<file path="config.mk">
export PLATFORM = asap7
export DESIGN_NAME = junction_ctrl_flat
export DESIGN_NICKNAME = d
export VERILOG_FILES = /design/src/rtl/junction_ctrl_if.sv /design/src/rtl/junction_ctrl.sv /design/src/flat_wrapper.sv
export SDC_FILE = /design/constraint.sdc
export NUM_CORES = 1
export LEC_CHECK = 0
export ABC_CLOCK_PERIOD_IN_PS = 310
export BUFFER_PORTS_ARGS = -buffer_cell BUFx2_ASAP7_75t_R
export CAP_MARGIN = 25
export CORE_MARGIN = 1
export CORE_UTILIZATION = 35
export CORNER = BC
export DETAILED_ROUTE_END_ITERATION = 10
export MAX_ROUTING_LAYER = M5
export SLEW_MARGIN = 30
export SYNTH_ARGS = -nofsm -noshare
export SYNTH_HDL_FRONTEND = slang
export SYNTH_SLANG_ARGS = --single-unit
</file>
<file path="constraint.sdc">
# times in ps, capacitances in fF
create_clock -name clk -period 310 [get_ports clk]
set_input_delay 31 -clock clk [delete_from_list [all_inputs] [get_ports clk]]
set_output_delay 31 -clock clk [all_outputs]
set_load 2 [all_outputs]
</file>
<file path="src/rtl/junction_ctrl_if.sv">
// Signal bundle between the junction controller and its surroundings:
// run request, vehicle detectors, pedestrian button in; lamps and status out.
interface junction_ctrl_if;
    logic       enable;
    logic       req_a;
    logic       req_b;
    logic       ped_req;
    logic [2:0] lamp_a;
    logic [2:0] lamp_b;
    logic       walk;
    logic       ped_wait;
    logic [8:0] state_out;

    // Master drives the requests and observes the lamps.
    modport master (
        output enable,
        output req_a,
        output req_b,
        output ped_req,
        input  lamp_a,
        input  lamp_b,
        input  walk,
        input  ped_wait,
        input  state_out
    );

    // Slave is the controller itself.
    modport slave (
        input  enable,
        input  req_a,
        input  req_b,
        input  ped_req,
        output lamp_a,
        output lamp_b,
        output walk,
        output ped_wait,
        output state_out
    );
endinterface

</file>
<file path="src/rtl/junction_ctrl.sv">
// Two-road traffic junction with a pedestrian phase. Every conflicting phase is
// separated by an all-red clearance; service rotates A -> B -> PED after the
// phase served last. Lamps are {red, amber, green}.
module junction_ctrl #(
    parameter int unsigned T_RDYLW  = 2,
    parameter int unsigned T_GMIN   = 4,
    parameter int unsigned T_GMAX   = 10,
    parameter int unsigned T_YLW    = 3,
    parameter int unsigned T_ALLRED = 2,
    parameter int unsigned T_WALK   = 6
) (
    input logic             clk,
    input logic             rst_n,
    junction_ctrl_if.slave  bus
);

    // State encoding.
    localparam logic [3:0] StOff     = 4'd0;
    localparam logic [3:0] StAllRed  = 4'd1;
    localparam logic [3:0] StARdylw  = 4'd2;
    localparam logic [3:0] StAGreen  = 4'd3;
    localparam logic [3:0] StAYellow = 4'd4;
    localparam logic [3:0] StBRdylw  = 4'd5;
    localparam logic [3:0] StBGreen  = 4'd6;
    localparam logic [3:0] StBYellow = 4'd7;
    localparam logic [3:0] StWalk    = 4'd8;

    // Service identifiers for the rotating arbiter.
    localparam logic [1:0] SrvA   = 2'd0;
    localparam logic [1:0] SrvB   = 2'd1;
    localparam logic [1:0] SrvPed = 2'd2;

    localparam logic [2:0] LampOff    = 3'b000;
    localparam logic [2:0] LampRed    = 3'b100;
    localparam logic [2:0] LampRedAmb = 3'b110;
    localparam logic [2:0] LampAmber  = 3'b010;
    localparam logic [2:0] LampGreen  = 3'b001;

    localparam logic [7:0] CntMax = 8'hff;

    // The counter reads 0 in the first cycle of a state, so a state of
    // duration T is complete when the counter reaches T-1.
    localparam logic [7:0] LastRdylw  = 8'(T_RDYLW - 1);
    localparam logic [7:0] LastGmin   = 8'(T_GMIN - 1);
    localparam logic [7:0] LastGmax   = 8'(T_GMAX - 1);
    localparam logic [7:0] LastYlw    = 8'(T_YLW - 1);
    localparam logic [7:0] LastAllRed = 8'(T_ALLRED - 1);
    localparam logic [7:0] LastWalk   = 8'(T_WALK - 1);

    logic [3:0] state_q, state_d;
    logic [7:0] cnt_q, cnt_d;
    logic       pend_a_q, pend_a_d;
    logic       pend_b_q, pend_b_d;
    logic       pend_p_q, pend_p_d;
    logic [1:0] last_q, last_d;

    logic       pick_valid;
    logic [1:0] pick_srv;
    logic [3:0] pick_state;
    logic       green_a_done;
    logic       green_b_done;
    logic       state_change;

    logic [2:0] lamp_a;
    logic [2:0] lamp_b;
    logic       walk;
    logic [8:0] state_out;

    // Rotating arbiter: first pending service after the one served last.
    always_comb begin
        pick_valid = 1'b0;
        pick_srv   = SrvA;
        case (last_q)
            SrvA: begin
                if (pend_b_q) begin
                    pick_valid = 1'b1;
                    pick_srv   = SrvB;
                end else if (pend_p_q) begin
                    pick_valid = 1'b1;
                    pick_srv   = SrvPed;
                end else if (pend_a_q) begin
                    pick_valid = 1'b1;
                    pick_srv   = SrvA;
                end
            end
            SrvB: begin
                if (pend_p_q) begin
                    pick_valid = 1'b1;
                    pick_srv   = SrvPed;
                end else if (pend_a_q) begin
                    pick_valid = 1'b1;
                    pick_srv   = SrvA;
                end else if (pend_b_q) begin
                    pick_valid = 1'b1;
                    pick_srv   = SrvB;
                end
            end
            default: begin
                if (pend_a_q) begin
                    pick_valid = 1'b1;
                    pick_srv   = SrvA;
                end else if (pend_b_q) begin
                    pick_valid = 1'b1;
                    pick_srv   = SrvB;
                end else if (pend_p_q) begin
                    pick_valid = 1'b1;
                    pick_srv   = SrvPed;
                end
            end
        endcase
    end

    // Phase that opens the chosen service.
    always_comb begin
        case (pick_srv)
            SrvA:    pick_state = StARdylw;
            SrvB:    pick_state = StBRdylw;
            default: pick_state = StWalk;
        endcase
    end

    // Green ends after the minimum once enable drops, or once there is
    // conflicting demand and either own traffic has gone or the maximum is hit.
    always_comb begin
        green_a_done = (cnt_q >= LastGmin) &&
                       (!bus.enable ||
                        ((pend_b_q || pend_p_q) && (!bus.req_a || (cnt_q >= LastGmax))));
        green_b_done = (cnt_q >= LastGmin) &&
                       (!bus.enable ||
                        ((pend_a_q || pend_p_q) && (!bus.req_b || (cnt_q >= LastGmax))));
    end

    // Next-state and last-served selection.
    always_comb begin
        state_d = state_q;
        last_d  = last_q;
        case (state_q)
            StOff: begin
                if (bus.enable) begin
                    state_d = StAllRed;
                end
            end
            StAllRed: begin
                // Once clearance is over, keep re-evaluating every cycle.
                if (cnt_q >= LastAllRed) begin
                    if (!bus.enable) begin
                        state_d = StOff;
                    end else if (pick_valid) begin
                        state_d = pick_state;
                        last_d  = pick_srv;
                    end
                end
            end
            StARdylw:  if (cnt_q >= LastRdylw) state_d = StAGreen;
            StAGreen:  if (green_a_done)       state_d = StAYellow;
            StAYellow: if (cnt_q >= LastYlw)   state_d = StAllRed;
            StBRdylw:  if (cnt_q >= LastRdylw) state_d = StBGreen;
            StBGreen:  if (green_b_done)       state_d = StBYellow;
            StBYellow: if (cnt_q >= LastYlw)   state_d = StAllRed;
            StWalk:    if (cnt_q >= LastWalk)  state_d = StAllRed;
            default:   state_d = StOff;
        endcase
    end

    assign state_change = (state_d != state_q);

    // Elapsed counter: cleared on every state entry, saturating while resting.
    always_comb begin
        if (state_change) begin
            cnt_d = 8'd0;
        end else if (cnt_q == CntMax) begin
            cnt_d = cnt_q;
        end else begin
            cnt_d = cnt_q + 8'd1;
        end
    end

    // Demand latches: ignore own request while being served, clear on service start.
    always_comb begin
        pend_a_d = pend_a_q;
        pend_b_d = pend_b_q;
        pend_p_d = pend_p_q;
        if (bus.req_a && (state_q != StARdylw) && (state_q != StAGreen)) begin
            pend_a_d = 1'b1;
        end
        if (bus.req_b && (state_q != StBRdylw) && (state_q != StBGreen)) begin
            pend_b_d = 1'b1;
        end
        if (bus.ped_req && (state_q != StWalk)) begin
            pend_p_d = 1'b1;
        end
        if ((state_d == StAGreen) && (state_q != StAGreen)) begin
            pend_a_d = 1'b0;
        end
        if ((state_d == StBGreen) && (state_q != StBGreen)) begin
            pend_b_d = 1'b0;
        end
        if ((state_d == StWalk) && (state_q != StWalk)) begin
            pend_p_d = 1'b0;
        end
    end

    // State registers; reset abandons any phase without clearance.
    always_ff @(posedge clk or negedge rst_n) begin
        if (!rst_n) begin
            state_q  <= StOff;
            cnt_q    <= 8'd0;
            pend_a_q <= 1'b0;
            pend_b_q <= 1'b0;
            pend_p_q <= 1'b0;
            last_q   <= SrvPed;
        end else begin
            state_q  <= state_d;
            cnt_q    <= cnt_d;
            pend_a_q <= pend_a_d;
            pend_b_q <= pend_b_d;
            pend_p_q <= pend_p_d;
            last_q   <= last_d;
        end
    end

    // Moore output decode from the registered state.
    always_comb begin
        lamp_a    = LampRed;
        lamp_b    = LampRed;
        walk      = 1'b0;
        state_out = 9'b0_0000_0001;
        case (state_q)
            StOff: begin
                lamp_a    = LampOff;
                lamp_b    = LampOff;
                state_out = 9'b0_0000_0001;
            end
            StAllRed:  state_out = 9'b0_0000_0010;
            StARdylw: begin
                lamp_a    = LampRedAmb;
                state_out = 9'b0_0000_0100;
            end
            StAGreen: begin
                lamp_a    = LampGreen;
                state_out = 9'b0_0000_1000;
            end
            StAYellow: begin
                lamp_a    = LampAmber;
                state_out = 9'b0_0001_0000;
            end
            StBRdylw: begin
                lamp_b    = LampRedAmb;
                state_out = 9'b0_0010_0000;
            end
            StBGreen: begin
                lamp_b    = LampGreen;
                state_out = 9'b0_0100_0000;
            end
            StBYellow: begin
                lamp_b    = LampAmber;
                state_out = 9'b0_1000_0000;
            end
            StWalk: begin
                walk      = 1'b1;
                state_out = 9'b1_0000_0000;
            end
            default: begin
                // Unreachable encodings present as OFF.
                lamp_a    = LampOff;
                lamp_b    = LampOff;
                state_out = 9'b0_0000_0001;
            end
        endcase
    end

    assign bus.lamp_a    = lamp_a;
    assign bus.lamp_b    = lamp_b;
    assign bus.walk      = walk;
    assign bus.ped_wait  = pend_p_q;
    assign bus.state_out = state_out;

endmodule
</file>
<file path="src/flat_wrapper.sv">
// flat-port wrapper written by rule: the top's interface ports become plain ports
module junction_ctrl_flat 
#(
    parameter int unsigned T_RDYLW  = 2,
    parameter int unsigned T_GMIN   = 4,
    parameter int unsigned T_GMAX   = 10,
    parameter int unsigned T_YLW    = 3,
    parameter int unsigned T_ALLRED = 2,
    parameter int unsigned T_WALK   = 6
)
  (clk, rst_n, bus_enable, bus_req_a, bus_req_b, bus_ped_req, bus_lamp_a, bus_lamp_b, bus_walk, bus_ped_wait, bus_state_out);
  junction_ctrl_if bus_i ();
  input logic clk;
  input logic rst_n;
  input wire logic [$bits(bus_i.enable)-1:0] bus_enable;
  input wire logic [$bits(bus_i.req_a)-1:0] bus_req_a;
  input wire logic [$bits(bus_i.req_b)-1:0] bus_req_b;
  input wire logic [$bits(bus_i.ped_req)-1:0] bus_ped_req;
  output wire logic [$bits(bus_i.lamp_a)-1:0] bus_lamp_a;
  output wire logic [$bits(bus_i.lamp_b)-1:0] bus_lamp_b;
  output wire logic [$bits(bus_i.walk)-1:0] bus_walk;
  output wire logic [$bits(bus_i.ped_wait)-1:0] bus_ped_wait;
  output wire logic [$bits(bus_i.state_out)-1:0] bus_state_out;
  assign bus_i.enable = bus_enable;
  assign bus_i.req_a = bus_req_a;
  assign bus_i.req_b = bus_req_b;
  assign bus_i.ped_req = bus_ped_req;
  assign bus_lamp_a = bus_i.lamp_a;
  assign bus_lamp_b = bus_i.lamp_b;
  assign bus_walk = bus_i.walk;
  assign bus_ped_wait = bus_i.ped_wait;
  assign bus_state_out = bus_i.state_out;
  junction_ctrl #(.T_RDYLW(T_RDYLW), .T_GMIN(T_GMIN), .T_GMAX(T_GMAX), .T_YLW(T_YLW), .T_ALLRED(T_ALLRED), .T_WALK(T_WALK)) u_core (.clk(clk), .rst_n(rst_n), .bus(bus_i));
endmodule
</file>
# After elaboration in Yosys (flattened, before gate mapping)
# Cells that the tools add are included.
# op_classes
n_reduce_logical	31
n_eq_ne	21
mux	41
n_lt_le_gt_ge	5
add_sub_neg	1
# ops
cell	n
9-bit case mux with 8 select lines	1
4-bit two-way mux	10
4-bit case mux with 8 select lines	1
3-bit case mux with 4 select lines	2
4-bit by 3-bit equality test with 1-bit output, second input constant	5
1-bit two-way mux	17
8-bit by 2-bit greater-or-equal comparator with 1-bit output, second input constant	2
8-bit two-way mux	2
4-bit by 2-bit equality test with 1-bit output, second input constant	3
1-bit logical AND	12
2-bit two-way mux	5
5-bit OR reduction	2
8-bit by 1-bit adder with 8-bit output, second input constant	1
4-bit equality test, second input constant	2
8-bit equality test, second input constant	1
8-bit by 1-bit greater-or-equal comparator with 1-bit output, second input constant	1
8-bit by 3-bit greater-or-equal comparator with 1-bit output, second input constant	1
8-bit by 4-bit greater-or-equal comparator with 1-bit output, second input constant	1
4-bit by 2-bit inequality test with 1-bit output, second input constant	2
4-bit by 3-bit inequality test with 1-bit output, second input constant	2
4-bit case mux with 2 select lines	1
1-bit logical OR	6
2-bit nonzero test	3
2-bit by 1-bit equality test with 1-bit output, second input constant	2
other kinds (11)	14
# totals
input_bits	6
reg_bits	17
wordCells	105

# Longest topological paths before layout
# Gate-level depths: netlist (run 1).
# depth
depth_word	13
mapped_depth	8

# Worst setup path before layout (run 1)
# No wires, ideal clock.
# synth_path
kind	reg-to-reg
start	register u_core.cnt_q[6]
end	register u_core.cnt_q[7]
path_buffers	2
path_slack_ps	64.5
path_stages_with_launch	9
setup_time_ps	14.8
arrival_ps	230.7
period_less_slack_ps	245.5
path_cell_list	DFFASRHQNx1 -> BUFx6f -> AND4x2 -> AND5x2 -> OR2x2 -> BUFx6f -> OA221x2 -> AND5x1 -> AND3x2
# synth_via
elab_chain_len	9
# synth_rtl
item	line	rtl
start, declared	junction_ctrl.sv:51	logic [7:0] cnt_q, cnt_d;
start signal, assigned	junction_ctrl.sv:214	cnt_q <= cnt_d;
8-bit by 4-bit greater-or-equal comparator with 1-bit output	junction_ctrl.sv:127, junction_ctrl.sv:130	
1-bit logical OR, on equally long branches	junction_ctrl.sv:127, junction_ctrl.sv:130	
1-bit logical AND, on equally long branches	junction_ctrl.sv:127, junction_ctrl.sv:130	
1-bit logical OR, on equally long branches	junction_ctrl.sv:126, junction_ctrl.sv:129	
1-bit logical AND, on equally long branches	junction_ctrl.sv:125, junction_ctrl.sv:128	
4-bit two-way mux, on equally long branches	junction_ctrl.sv:155, junction_ctrl.sv:158	
4-bit case mux with 8 select lines	junction_ctrl.sv:137	case (state_q)
4-bit inequality test	junction_ctrl.sv:165	assign state_change = (state_d != state_q);
2-bit by 1-bit inequality test with 1-bit output (no source line) or 8-bit two-way mux (tied branches)	n/a	
# Parallel ways exist; a longest one is shown, timed or not. The select of a mux whose other input is x is not followed.
# A chain may end at the register's enable or synchronous reset.

# Worst setup path after layout (run 1)
# layout_path
start	register u_core.cnt_q[6]
end	register u_core.cnt_q[3]
# Same word-level chain as after synthesis.

==> results of run 1 <==
[logic make-up after synthesis]
logic type,count (synthesis),share of synthesized area [%]
buffers and inverters,32,9.29
AND/OR/NAND/NOR,89,39.8
other,1,0.198
XOR/XNOR,4,2.90
flip-flops,17,29.1
AO/OA/AOI/OAI,35,18.7
[flip-flops by register name, indices dropped and copies added (netlist names)]
signal / cells
u_core.pend_b_q: 1
u_core.cnt_q: 8
u_core.state_q: 4
u_core.pend_a_q: 1
u_core.bus.ped_wait: 1
u_core.last_q: 2
[cell usage after synthesis (7+ instances only)]
master	n	area [um^2]
OR2x2	11	0.962
OR4x1	7	0.714
NOR2x1	13	1.14
NAND2x1	7	0.612
AND5x1	9	1.05
AND3x1	10	0.875
DFFASRHQNx1	17	6.44
BUFx2	8	0.583
INVx1	17	0.744
AND3x2	8	0.816
OR3x1	7	0.612
OA21x2	7	0.714
AO21x1	10	0.875
[power by group]
group          total [W]  switching, W  internal, W
Combinational   0.000390      0.000206     0.000183
Clock          0.0000630     0.0000282    0.0000349
Sequential      0.000129     0.0000349    0.0000946
[per-stage QoR]
stage | cells | hold WS [ps]
after global routing | 269 | 0.0406
after global placement | 265 | 38.7
after CTS | 269 | 0.392
after floorplan | 194 | 5.21
after detailed placement | 265 | 39.1
final | 269 | 0.330
[layout make-up]
cell class	instances	area share (%)
multi-input cells	128	52.7
flip-flops and latches	17	25.0
repair buffers	28	8.26
well taps	58	6.56
inverters	17	2.88
tie cells	17	2.88
clock buffers	4	1.75
[metal layers]
layer	vias to the layer above	track usage [%]	wire (um)
M7	-	-	0
M6	0	-	0
M5	0	2.03	13
M4	14	1.20	38
M3	105	13.0	245
M2	986	14.2	195
M1	694	-	-
[worst reg2reg max path, stage delays in order, from the launching register on]
cell	delay, ps
DFFASRHQNx1	61
AND4x2	40
AND5x2	39
OR2x2	27
OA21x2	27
AND5x1	32
AND3x2	20
[worst paths after layout]
check / from / end / cells after the start
min in group clk: bus_req_b / u_core.pend_b_q$_DFFE_PN0P_ / 2
max in group asynchronous: rst_n / u_core.last_q[1]$_DFFE_PN1P_ / 1
setup reg to reg: u_core.cnt_q[6]$_DFFE_PN0P_ / u_core.cnt_q[3]$_DFFE_PN0P_ / 6
hold reg to reg: u_core.pend_a_q$_DFFE_PN0P_ / u_core.pend_a_q$_DFFE_PN0P_ / 1
setup / recovery: u_core.cnt_q[6]$_DFFE_PN0P_ / u_core.cnt_q[3]$_DFFE_PN0P_ / 6
hold / removal: rst_n / u_core.cnt_q[4]$_DFFE_PN0P_ / 1
==> parameters.txt, run 1 <==
Parameter                              Value

Critical path
  Top delay family on crit path ... simple AND/OR/NAND/NOR gates
  Required time of the worst setup path ... 331 ps
  Data arrival, critical path ... 281 ps
  Critical Path End Type ... flip-flop
  Worst path slowest cell ... DFFASRHQNx1
  Cells traversed along the worst timing path ... AND4x2, AND5x2, OR2x2, OA21x2, AND5x1, AND3x2
  Critical path buffers and inverters ... 0
  Worst setup path class ... flip-flop to flip-flop
  Critical path launch point type ... flip-flop
  Worst path max stage delay ... 61 ps
  Largest fanout on the critical path ... 8
  FF-to-FF setup slack ... 50 ps

Die
  Number of top-level pins ... 23
  Horiz. Die Dim ... 9.95 um
  Number of core rows ... 29
  Effective utilization at floorplan ... 35.8%
  Die Ht ... 9.95 um
  Placeable core area ... 61.7 um^2
  Total Die Area ... 99.0 um^2

Placed design
  Post-detail-place hpwl ... 380 um
  Count of input and output buffers ... 22
  Worst-case setup slack after placement ... 56.4 ps
  Placed Area ... 25.3 um^2
  RD Place Congestion ... 0.596

Route
  Number of nets with antenna violations after routing ... 0
  1st-iter DRT viols ... 35
  Mean routed wirelength per cell ... 1.83 um
  DR vias/cell ... 6.69
  Total vias in the final route ... 1799
  Detailed-routing iteration count for the pre-antenna-repair pass ... 3
  Drt total wl ... 492 um
  Remaining DRCs ... 0

Logic synthesis
  Mean cell area of the mapped netlist ... 0.124 um^2
  Number of synthesized register bits ... 17
  Fraction of synthesis flops using an asynchronous set or reset pin ... 100%
  Number of library cell types mapped by synthesis ... 33
  Proportion of synthesized chip area in sequential cells ... 29.1%
  Cell area after synthesis ... 22.1 um^2
  Commonest register cell after synthesis ... DFFASRHQNx1
  Gate count of the mapped netlist ... 178
  Count of synthesis-stage warnings from yosys ... 1

Clock tree
  H-tree depth ... 1
  Clock buffers created by TritonCTS ... 3
  Worst-skew pair later-pin latency ... 34 ps
  Clock-pin slew on the worst setup and hold paths ... 24 ps
  Clock Tree Root ... BUFx2
  Number of hold-repair buffers added at the cts stage ... 0
  Number of sinks driven by the clock tree ... 17
  Number of setup buffers added after CTS ... 0
  TritonCTS clock tree ... built
  CTS-repair resized insts ... 0
  Max Root-Sink Buffers ... 2

Power
  Leak Pwr ... 14.7 nW
  Tot Pwr ... 0.000582 W
  Pwr dens ... 22600 nW/um^2
  Max IR drop VDD ... 3.48 mV

Timing
  PnR worst setup slack ... 50.4 ps
  Time the final worst path needs with I/O delays and setup ... 260 ps
  Setup Viol. Count Final ... 0
  Maximum clock rate ... 3850 MHz
  Setup repair after global routing missed its margin ... no
  Post-Route Setup TNS ... 0 ps
  Worst-case headroom to the max-slew limit ... 80.3%
  Transition time at the pin with the least slew margin ... 63.0 ps
  Post-route fraction of the period consumed by the critical path ... 83.7%
  Number of max-slew violations in the final report ... 0
  Final hold violation count ... 0
  Setup skew after layout ... 2.70 ps

Flow run
  Max-cap viol count ... 0

GRT
  Total GRT Usage ... 8.19%
  Global-route wire length before repair ... 796 um
  Via count of the first global-routing pass ... 1678
  Total grt overflow ... 0
  Largest net degree at the start of global routing ... 18

Finish
  Total area of sequential cells ... 6.44 um^2
  Highest-count cells in the layout ignoring fill and taps ... 25 x BUFx2, 17 x INVx1, 17 x DFFASRHQNx1, 17 x TIEHIx1, 13 x NOR2x1
  Combined area of the multi-input logic cells ... 13.6 um^2
  Diode insertion count for antenna repair ... 0
  Share of post-route cells with drive strength above 1 ... 38.9%
  Fin nets ... 218
  Most common cell after layout, fill and taps aside ... BUFx2
  Number of filler cells placed in the layout ... 321
  Area growth from synthesis to layout ... 16.5%
  Final Cell Area ... 25.8 um^2
  Share of the core filled with cells in the final layout ... 41.8%

Min path
  Hold Path Class ... input pin to async pin

Run status
  Outcome ... complete, no violations
Note: power is estimated with default switching activity, not from simulation.
==> run 2: changes to the inputs <==
--- a/config.mk
+++ b/config.mk
@@ -5,7 +5,8 @@
 export SDC_FILE = /design/constraint.sdc
 export NUM_CORES = 1
 export LEC_CHECK = 0
-export ABC_CLOCK_PERIOD_IN_PS = 310
+export ABC_AREA = 1
+export ABC_CLOCK_PERIOD_IN_PS = 220
 export BUFFER_PORTS_ARGS = -buffer_cell BUFx2_ASAP7_75t_R
 export CAP_MARGIN = 25
 export CORE_MARGIN = 1
==> constraint.sdc (replaced) <==
# times in ps, capacitances in fF
create_clock -name clk -period 220 [get_ports clk]
set_input_delay 22 -clock clk [delete_from_list [all_inputs] [get_ports clk]]
set_output_delay 22 -clock clk [all_outputs]
set_load 2 [all_outputs]
==> run 2 against run 1 <==
Against the previous run: the flow now finishes with violations (negative setup slack); cell area increased by 33%; power increased by 110%; core utilization increased by 6.4 points; largest cell class unchanged; largest power group unchanged.
==> parameters.txt, run 2 <==
Parameter                              Value

Run status
  Outcome ... complete, but fails checks (was complete, no violations)
  Violations in the final reports ... negative setup slack

Logic synthesis
  Leading area contributor after synthesis ... DFFASRHQNx1 (unchanged)
  Fraction of synthesis flops using an asynchronous set or reset pin ... 100% (unchanged)
  Number of library cell types mapped by synthesis ... 30 (was 33)
  Leading post-synthesis cells by instance count ... 28 x NAND2x1, 26 x INVx1, 21 x NOR2x1 (was 17 x DFFASRHQNx1, 17 x INVx1, 13 x NOR2x1)
  Top post-synthesis cells by area ... DFFASRHQNx1 25%, NAND2x1 9.5%, OAI21x1 7.2%, NOR2x1 7.1%, NOR3x1 6.8% (was DFFASRHQNx1 29%, NOR2x1 5.1%, AND5x1 4.7%, OR2x2 4.4%, AND3x1 4.0%)
  Number of synthesized register bits ... 17 (unchanged)
  Gate count of the mapped netlist ... 209 (was 178)
  Synth top area share ... 25.0% (was 29.1%)
  Most frequent cell after synthesis ... NAND2x1
  Count of synthesis-stage warnings from yosys ... 1 (unchanged)
  Mean cell area of the mapped netlist ... 0.123 um^2 (was 0.124 um^2)
  Commonest register cell after synthesis ... DFFASRHQNx1 (unchanged)
  Cell area after synthesis ... 25.8 um^2 (was 22.1 um^2)
  Proportion of synthesized chip area in sequential cells ... 25.0% (was 29.1%)

GRT
  Global routing usage on M4 ... 1.38% (was 1.20%)
  Largest net degree at the start of global routing ... 18 (unchanged)
  M3 usage in global routing ... 12.3% (was 13.0%)
  Global-route wire length before repair ... 837 um (was 796 um)
  M2 usage in global routing ... 13.1% (was 14.2%)
  Total GRT Usage ... 7.58% (was 8.19%)
  Total grt overflow ... 0 (unchanged)
  Busiest grt layer ... M2 (unchanged)
  Via count of the first global-routing pass ... 1884 (was 1678)

Power
  Part of the power in registers ... 14.2% (was 22.2%)
  Leak Pwr ... 22.5 nW (was 14.7 nW)
  Share of total power in the clock network ... 5.4% (was 10.8%)
  Pwr dens ... 35700 nW/um^2 (was 22600 nW/um^2)
  Max IR drop VDD ... 7.84 mV (was 3.48 mV)
  Fraction of power consumed by combinational cells ... 80.4% (was 66.9%)
  Tot Pwr ... 0.00123 W (was 0.000582 W)
  Internal ... 0.000606 W (was 0.000313 W)
  Switching pwr ... 0.000623 W (was 0.000269 W)
  Switching fraction of total power ... 50.7% (was 46.3%)

Timing
  Number of max-slew violations in the final report ... 0 (unchanged)
  Setup Viol. Count Final ... 8 (was 0)
  Maximum clock rate ... 4390 MHz (was 3850 MHz)
  PnR worst setup slack ... -7.96 ps (was 50.4 ps)
  Setup repair after global routing missed its margin ... yes (was no)
  Transition time at the pin with the least slew margin ... 60.4 ps (was 63.0 ps)
  Time the final worst path needs with I/O delays and setup ... 228 ps (was 260 ps)
  Setup skew after layout ... 3.44 ps (was 2.70 ps)
  Final hold violation count ... 0 (unchanged)
  Post-route fraction of the period consumed by the critical path ... 104% (was 83.7%)
  Worst-case headroom to the max-slew limit ... 81.1% (was 80.3%)

Critical path
  FF-to-FF setup slack ... -8 ps (was 50 ps)
  Required time of the worst setup path ... 250 ps (was 331 ps)
  Critical path launch point type ... flip-flop (unchanged)
  Critical Path End Type ... flip-flop (unchanged)
  Largest fanout on the critical path ... 8 (unchanged)
  Data arrival, critical path ... 258 ps (was 281 ps)
  Worst setup path class ... flip-flop to flip-flop (unchanged)

Finish
  Diode insertion count for antenna repair ... 0 (unchanged)
  Highest-count cells in the layout ignoring fill and taps ... 48 x BUFx3, 28 x NAND2x1, 26 x INVx1 (was 25 x BUFx2, 17 x INVx1, 17 x DFFASRHQNx1, 17 x TIEHIx1, 13 x NOR2x1)
  Number of flip-flops in the largest register ... 8 (unchanged)
  Fin nets ... 302 (was 218)
  Most common cell after layout, fill and taps aside ... BUFx3 (was BUFx2)
  Top Registers ... u_core.cnt_q (8), u_core.state_q (4), u_core.last_q (2) (unchanged)
  Share of post-route cells with drive strength above 1 ... 41.0% (was 38.9%)
  Area growth from synthesis to layout ... 33.3% (was 16.5%)
  Top register by number of flip-flops ... u_core.cnt_q (unchanged)
  Share of the core filled with cells in the final layout ... 48.2% (was 41.8%)
  Number of filler cells placed in the layout ... 388 (was 321)

Die
  Number of core rows ... 31 (was 29)
  Horiz. Die Dim ... 10.6 um (was 9.95 um)
  Die Ht ... 10.6 um (was 9.95 um)
  Placeable core area ... 71.4 um^2 (was 61.7 um^2)
  Total Die Area ... 112 um^2 (was 99.0 um^2)
  Effective utilization at floorplan ... 36.1% (was 35.8%)
  Number of top-level pins ... 23 (unchanged)

Placed design
  Post-detail-place hpwl ... 433 um (was 380 um)
  Count of input and output buffers ... 22 (unchanged)
  RD Place Congestion ... 0.607 (was 0.596)

Clock tree
  Worst-skew pair later-pin latency ... 35 ps (was 34 ps)
  Max Root-Sink Buffers ... 2 (unchanged)
  Number of sinks driven by the clock tree ... 17 (unchanged)
  H-tree depth ... 1 (unchanged)
  Clock Tree Root ... BUFx2 (unchanged)
  TritonCTS clock tree ... built (unchanged)
  Clock buffers created by TritonCTS ... 3 (unchanged)
  Clock-pin slew on the worst setup and hold paths ... 27 ps (was 24 ps)

Min path
  Hold Path Class ... input pin to async pin (unchanged)

Route
  Detailed-routing iteration count for the pre-antenna-repair pass ... 2 (was 3)
  DRT M2 WL ... 197 um (was 195 um)
  M3 wirelength from detailed routing ... 256 um (was 245 um)
  Mean routed wirelength per cell ... 1.39 um (was 1.83 um)
  1st-iter DRT viols ... 15 (was 35)
  DR vias/cell ... 5.34 (was 6.69)
  Drt total wl ... 496 um (was 492 um)
  Remaining DRCs ... 0 (unchanged)
  Number of nets with antenna violations after routing ... 0 (unchanged)
  Routed wire length on M4 ... 26 um (was 38 um)
  Total vias in the final route ... 1908 (was 1799)

Flow run
  Max-cap viol count ... 0 (unchanged)
-- run 2: cell types whose count changed after synthesis, sizes merged, moves of 7 or more --
| cell | change |
|---|---|
| AND3 | -11 |
| AND5 | -10 |
| AOI21 | +11 |
| INV | +18 |
| NAND2 | +25 |
| NOR2 | +16 |
| NOR3 | +11 |
| OAI21 | +12 |
| OR2 | -11 |
| OR3 | -7 |
-- run 2: through the flow --
| stage | setup slack (ps) | hold slack [ps] | std cells | TNS, ps | area [um^2] |
|---|---|---|---|---|---|
| floorplan | -7.73 | -3.79 | 225 | -61.8 | 26.5 |
| global placement | -4.72 | 30.5 | 342 | -35.8 | 32.9 |
| detailed placement | -4.66 | 30.7 | 342 | -34.2 | 32.9 |
| CTS | -5.27 | 0.330 | 352 | -39.7 | 33.8 |
| global route | -13.5 | 0.604 | 357 | -99.5 | 34.4 |
| finish | -7.96 | 0.422 | 357 | -49.8 | 34.4 |
-- run 2: cells by family (layout without fill, tap and decap cells) --
group / Yosys count / in the layout / synth area share, %
buffers and inverters: 48 / 118 / 12.7
flip-flops: 17 / 17 / 25.0
AO/OA/AOI/OAI: 42 / 42 / 18.1
other: 1 / 17 / 0.169
XOR/XNOR: 3 / 3 / 1.86
AND/OR/NAND/NOR: 98 / 98 / 42.3
-- run 2: worst paths after layout --
| kind | startpoint | to | cells past startpoint |
|---|---|---|---|
| min in group clk | bus_ped_req | u_core.bus.ped_wait$_DFFE_PN0P_ | 4 |
| worst min-delay path | rst_n | u_core.bus.ped_wait$_DFFE_PN0P_ | 2 |
| worst max-delay path | u_core.state_q[2]$_DFF_PN0_ | u_core.cnt_q[3]$_DFFE_PN0P_ | 8 |
| worst max register to register | u_core.state_q[2]$_DFF_PN0_ | u_core.cnt_q[3]$_DFFE_PN0P_ | 8 |
| worst min register to register | u_core.pend_b_q$_DFFE_PN0P_ | u_core.pend_b_q$_DFFE_PN0P_ | 3 |
| max in group asynchronous | rst_n | u_core.last_q[1]$_DFFE_PN1P_ | 2 |
-- run 2: routing by layer --
metal,vias up,part of all wire [%]
M7,-,0
M6,0,0
M5,0,3.0
M4,20,5.2
M3,56,52
M2,1023,40
M1,809,-
-- run 2: repair_timing --
action	4_1_cts	5_1_grt
setup endpoints to repair	10	10
resized for setup	1	3
setup buffers	5	5
pin swaps	4	11
hold endpoints to repair	17	1
hold buffers	1	1
-- run 2: final cells by class --
type / count / area (um^2) / share of cell area [%]
multi-input cells: 143 / 16.1 / 46.7
repair buffers: 79 / 7.12 / 20.7
flip-flops and latches: 17 / 6.44 / 18.7
inverters: 35 / 1.91 / 5.55
well taps: 62 / 1.81 / 5.25
tie cells: 17 / 0.744 / 2.16
clock buffers: 3 / 0.219 / 0.636
clock inverters: 1 / 0.0875 / 0.254
-- run 2: power groups by stage --
stage | registers [W] | logic, W | clock network, W
3_3_place_gp | 0.000182 | 0.000945 | 0
5_1_grt | 0.000176 | 0.00103 | 0.0000714
6_report | 0.000175 | 0.000989 | 0.0000662
3_5_place_dp | 0.000183 | 0.000946 | 0
4_1_cts | 0.000179 | 0.000963 | 0.0000674
2_1_floorplan | 0.000180 | 0.000702 | 0
-- run 2: critical path, cell delays in order (launching register included) --
cell         delay (ps)
DFFASRHQNx1          61
BUFx3                20
AND4x1               26
OAI21x1              16
NAND2x2              15
NOR3x2               12
NAND3x2              12
XOR2x2               42
NOR3x1               16
==> run 3: changes to the inputs <==
--- a/config.mk
+++ b/config.mk
@@ -10,10 +10,11 @@
 export BUFFER_PORTS_ARGS = -buffer_cell BUFx2_ASAP7_75t_R
 export CAP_MARGIN = 25
 export CORE_MARGIN = 1
-export CORE_UTILIZATION = 35
+export CORE_UTILIZATION = 53
 export CORNER = BC
 export DETAILED_ROUTE_END_ITERATION = 10
 export MAX_ROUTING_LAYER = M5
+export PLACE_DENSITY = 0.78
 export SLEW_MARGIN = 30
 export SYNTH_ARGS = -nofsm -noshare
 export SYNTH_HDL_FRONTEND = slang
==> run 3 against run 2 <==
Against the previous run: cell area shrank 3.1%; via count rose by 1.9%; worst setup slack better by 2.7 ps; non-clock buffer count down 7; the flow still finishes with violations (negative setup slack); worst hold slack gained 1.1 ps; clock power grew 36%; critical path depth grew 3; sequential share of layout area grew 0.61 points; maximum frequency increased by 1.2%; core utilization increased by 23 points; critical path type unchanged; global-route usage grew 3.1 points.
==> parameters.txt, run 3 (synthesis gave the netlist of run 2 again) <==
Parameter                              Value

Timing
  Setup Viol. Count Final ... 8 (unchanged)
  Maximum clock rate ... 4440 MHz (was 4390 MHz)
  Setup repair after global routing missed its margin ... yes (unchanged)
  Setup skew after layout ... 2.48 ps (was 3.44 ps)
  Post-Route Setup TNS ... -35.7 ps (was -49.8 ps)
  Transition time at the pin with the least slew margin ... 58.9 ps (was 60.4 ps)
  Worst-case headroom to the max-slew limit ... 81.6% (was 81.1%)
  Post-route fraction of the period consumed by the critical path ... 102% (was 104%)
  Number of max-slew violations in the final report ... 0 (unchanged)
  Final hold violation count ... 0 (unchanged)
  Time the final worst path needs with I/O delays and setup ... 225 ps (was 228 ps)
  PnR worst setup slack ... -5.26 ps (was -7.96 ps)

Critical path
  Data arrival, critical path ... 247 ps (was 258 ps)
  Critical path buffers and inverters ... 2 (was 1)
  Top delay family on crit path ... simple AND/OR/NAND/NOR gates (unchanged)
  Worst setup path class ... flip-flop to flip-flop (unchanged)
  Critical R2R Capture ... u_core.cnt_q[2]$_DFFE_PN0P_ (was u_core.cnt_q[3]$_DFFE_PN0P_)
  Critical Path End Type ... flip-flop (unchanged)
  Required time of the worst setup path ... 241 ps (was 250 ps)
  Worst path slowest cell ... DFFASRHQNx1 (unchanged)
  FF-to-FF setup slack ... -5 ps (was -8 ps)
  Start of the worst register-to-register path ... u_core.cnt_q[6]$_DFFE_PN0P_ (was u_core.state_q[2]$_DFF_PN0_)
  Cells traversed along the worst timing path ... NAND2x1, NOR3x1, BUFx3, AOI21x1, NAND2x1, OAI21x1, AOI21x1, NOR2x1, OAI21x1, BUFx6f, NOR3x1 (was BUFx3, AND4x1, OAI21x1, NAND2x2, NOR3x2, NAND3x2, XOR2x2, NOR3x1)
  Worst reg2reg path depth ... 11 (was 8)
  Critical path launch point type ... flip-flop (unchanged)
  Worst path max stage delay ... 48 ps (was 61 ps)
  Largest fanout on the critical path ... 8 (unchanged)

Finish
  Diode insertion count for antenna repair ... 0 (unchanged)
  Area growth from synthesis to layout ... 29.2% (was 33.3%)
  Total area of sequential cells ... 6.44 um^2 (unchanged)
  Number of flip-flops in the largest register ... 8 (unchanged)
  Share of post-route cells with drive strength above 1 ... 39.6% (was 41.0%)
  Number of filler cells placed in the layout ... 260 (was 388)
  Fin nets ... 295 (was 302)
  Share of the core filled with cells in the final layout ... 71.4% (was 48.2%)
  Most common cell after layout, fill and taps aside ... BUFx3 (unchanged)
  Top register by number of flip-flops ... u_core.cnt_q (unchanged)
  Top Registers ... u_core.cnt_q (8), u_core.state_q (4), u_core.last_q (2) (unchanged)
  Highest-count cells in the layout ignoring fill and taps ... 45 x BUFx3, 27 x NAND2x1, 26 x INVx1, 26 x BUFx2, 21 x NOR2x1 (was 48 x BUFx3, 28 x NAND2x1, 26 x INVx1)
  Combined area of the multi-input logic cells ... 16.1 um^2 (about the same)

Die
  Total Die Area ... 80.6 um^2 (was 112 um^2)
  Effective utilization at floorplan ... 55.3% (was 36.1%)
  Placeable core area ... 46.7 um^2 (was 71.4 um^2)
  Horiz. Die Dim ... 8.98 um (was 10.6 um)
  Number of core rows ... 25 (was 31)
  Number of top-level pins ... 23 (unchanged)
  Die Ht ... 8.98 um (was 10.6 um)

Clock tree
  Clock-pin slew on the worst setup and hold paths ... 25 ps (was 27 ps)
  Number of sinks driven by the clock tree ... 17 (unchanged)
  TritonCTS clock tree ... built (unchanged)
  Clock buffers created by TritonCTS ... 3 (unchanged)
  Clock Tree Root ... BUFx2 (unchanged)
  Max Root-Sink Buffers ... 2 (unchanged)
  H-tree depth ... 1 (unchanged)
  Worst-skew pair later-pin latency ... 34 ps (was 35 ps)

GRT
  Via count of the first global-routing pass ... 1905 (was 1884)
  Total GRT Usage ... 10.7% (was 7.58%)
  Global-route wire length before repair ... 820 um (was 837 um)
  Largest net degree at the start of global routing ... 18 (unchanged)
  Total grt overflow ... 0 (unchanged)

Route
  Total vias in the final route ... 1944 (was 1908)
  Routed wire length on M4 ... 38 um (was 26 um)
  Number of nets with antenna violations after routing ... 0 (unchanged)
  DR vias/cell ... 5.75 (was 5.34)
  1st-iter DRT viols ... 22 (was 15)
  Detailed-routing iteration count for the pre-antenna-repair pass ... 2 (unchanged)
  Drt total wl ... 509 um (was 496 um)
  Mean routed wirelength per cell ... 1.51 um (was 1.39 um)
  Remaining DRCs ... 0 (unchanged)
  DRT M2 WL ... 174 um (was 197 um)
  M3 wirelength from detailed routing ... 279 um (was 256 um)

Run status
  Violations in the final reports ... negative setup slack (unchanged)
  Outcome ... complete, but fails checks (unchanged)

Flow run
  Max-cap viol count ... 0 (unchanged)

Power
  Tot Pwr ... 0.00122 W (was 0.00123 W)
  Pwr dens ... 36700 nW/um^2 (was 35700 nW/um^2)
  Max IR drop VDD ... 8.53 mV (was 7.84 mV)
  Leak Pwr ... 21.5 nW (was 22.5 nW)

Min path
  Hold Path Class ... input pin to async pin (unchanged)

Placed design
  RD Place Congestion ... 0.586 (was 0.607)
  Count of input and output buffers ... 22 (unchanged)
  Worst-case setup slack after placement ... -5.79 ps (was -4.66 ps)
  Post-detail-place hpwl ... 437 um (was 433 um)
-- run 3: cell types whose count changed in the layout (fill, tap and decap cells not counted), sizes merged --
cell and change:
BUF -6, INV -1
-- run 3: power by group --
group | switching [W] | leakage [nW] | internal (W) | total [W]
clock | 0.0000409 | 0.359 | 0.0000492 | 0.0000901
combinational | 0.000543 | 19.3 | 0.000414 | 0.000957
sequential | 0.0000360 | 1.87 | 0.000141 | 0.000177
total | 0.000620 | 21.5 | 0.000605 | 0.00122
-- run 3: through the flow --
stage	area, um^2	instances	hold slack, ps
finish	33.3	338	1.51
global route	33.3	338	1.54
CTS	33.1	335	2.38
detailed placement	31.9	323	29.2
global placement	31.9	323	29.2
floorplan	26.5	225	-3.79
-- run 3: how the worst max path moves through the flow --
stage | cells after the start | startpoint | end
global route | 11 | u_core.cnt_q[6]$_DFFE_PN0P_ | u_core.cnt_q[2]$_DFFE_PN0P_
CTS | 9 | u_core.cnt_q[7]$_DFFE_PN0P_ | u_core.cnt_q[2]$_DFFE_PN0P_
finish | 11 | u_core.cnt_q[6]$_DFFE_PN0P_ | u_core.cnt_q[2]$_DFFE_PN0P_
floorplan | 12 | u_core.state_q[2]$_DFF_PN0_ | u_core.cnt_q[0]$_DFFE_PN0P_
detailed placement | 9 | u_core.cnt_q[5]$_DFFE_PN0P_ | u_core.cnt_q[5]$_DFFE_PN0P_
global placement | 9 | u_core.state_q[1]$_DFF_PN0_ | u_core.cnt_q[7]$_DFFE_PN0P_
-- run 3: area by class of cell --
cell class | count | area share (%)
inverter | 35 | 5.73
sequential | 17 | 19.3
tap | 50 | 4.37
tie | 17 | 2.23
timing repair buffer | 72 | 18.6
multi-input combinational | 143 | 48.4
clock buffer | 4 | 1.36
-- run 3: per-layer routing --
layer / up-vias / part of all wire [%] / track usage (%)
M7: - / 0 / -
M6: 0 / 0 / -
M5: 0 / 3.1 / 2.31
M4: 19 / 7.5 / 1.99
M3: 98 / 55 / 19.3
M2: 1032 / 34 / 15.8
M1: 795 / - / -
-- run 3: repair_timing --
action,in CTS,in global routing
gates cloned,0,0
hold endpoints to repair,17,0
pin swaps,9,4
setup endpoints to repair,8,10
hold buffers,1,0
resized for setup,1,1
setup buffers,7,3
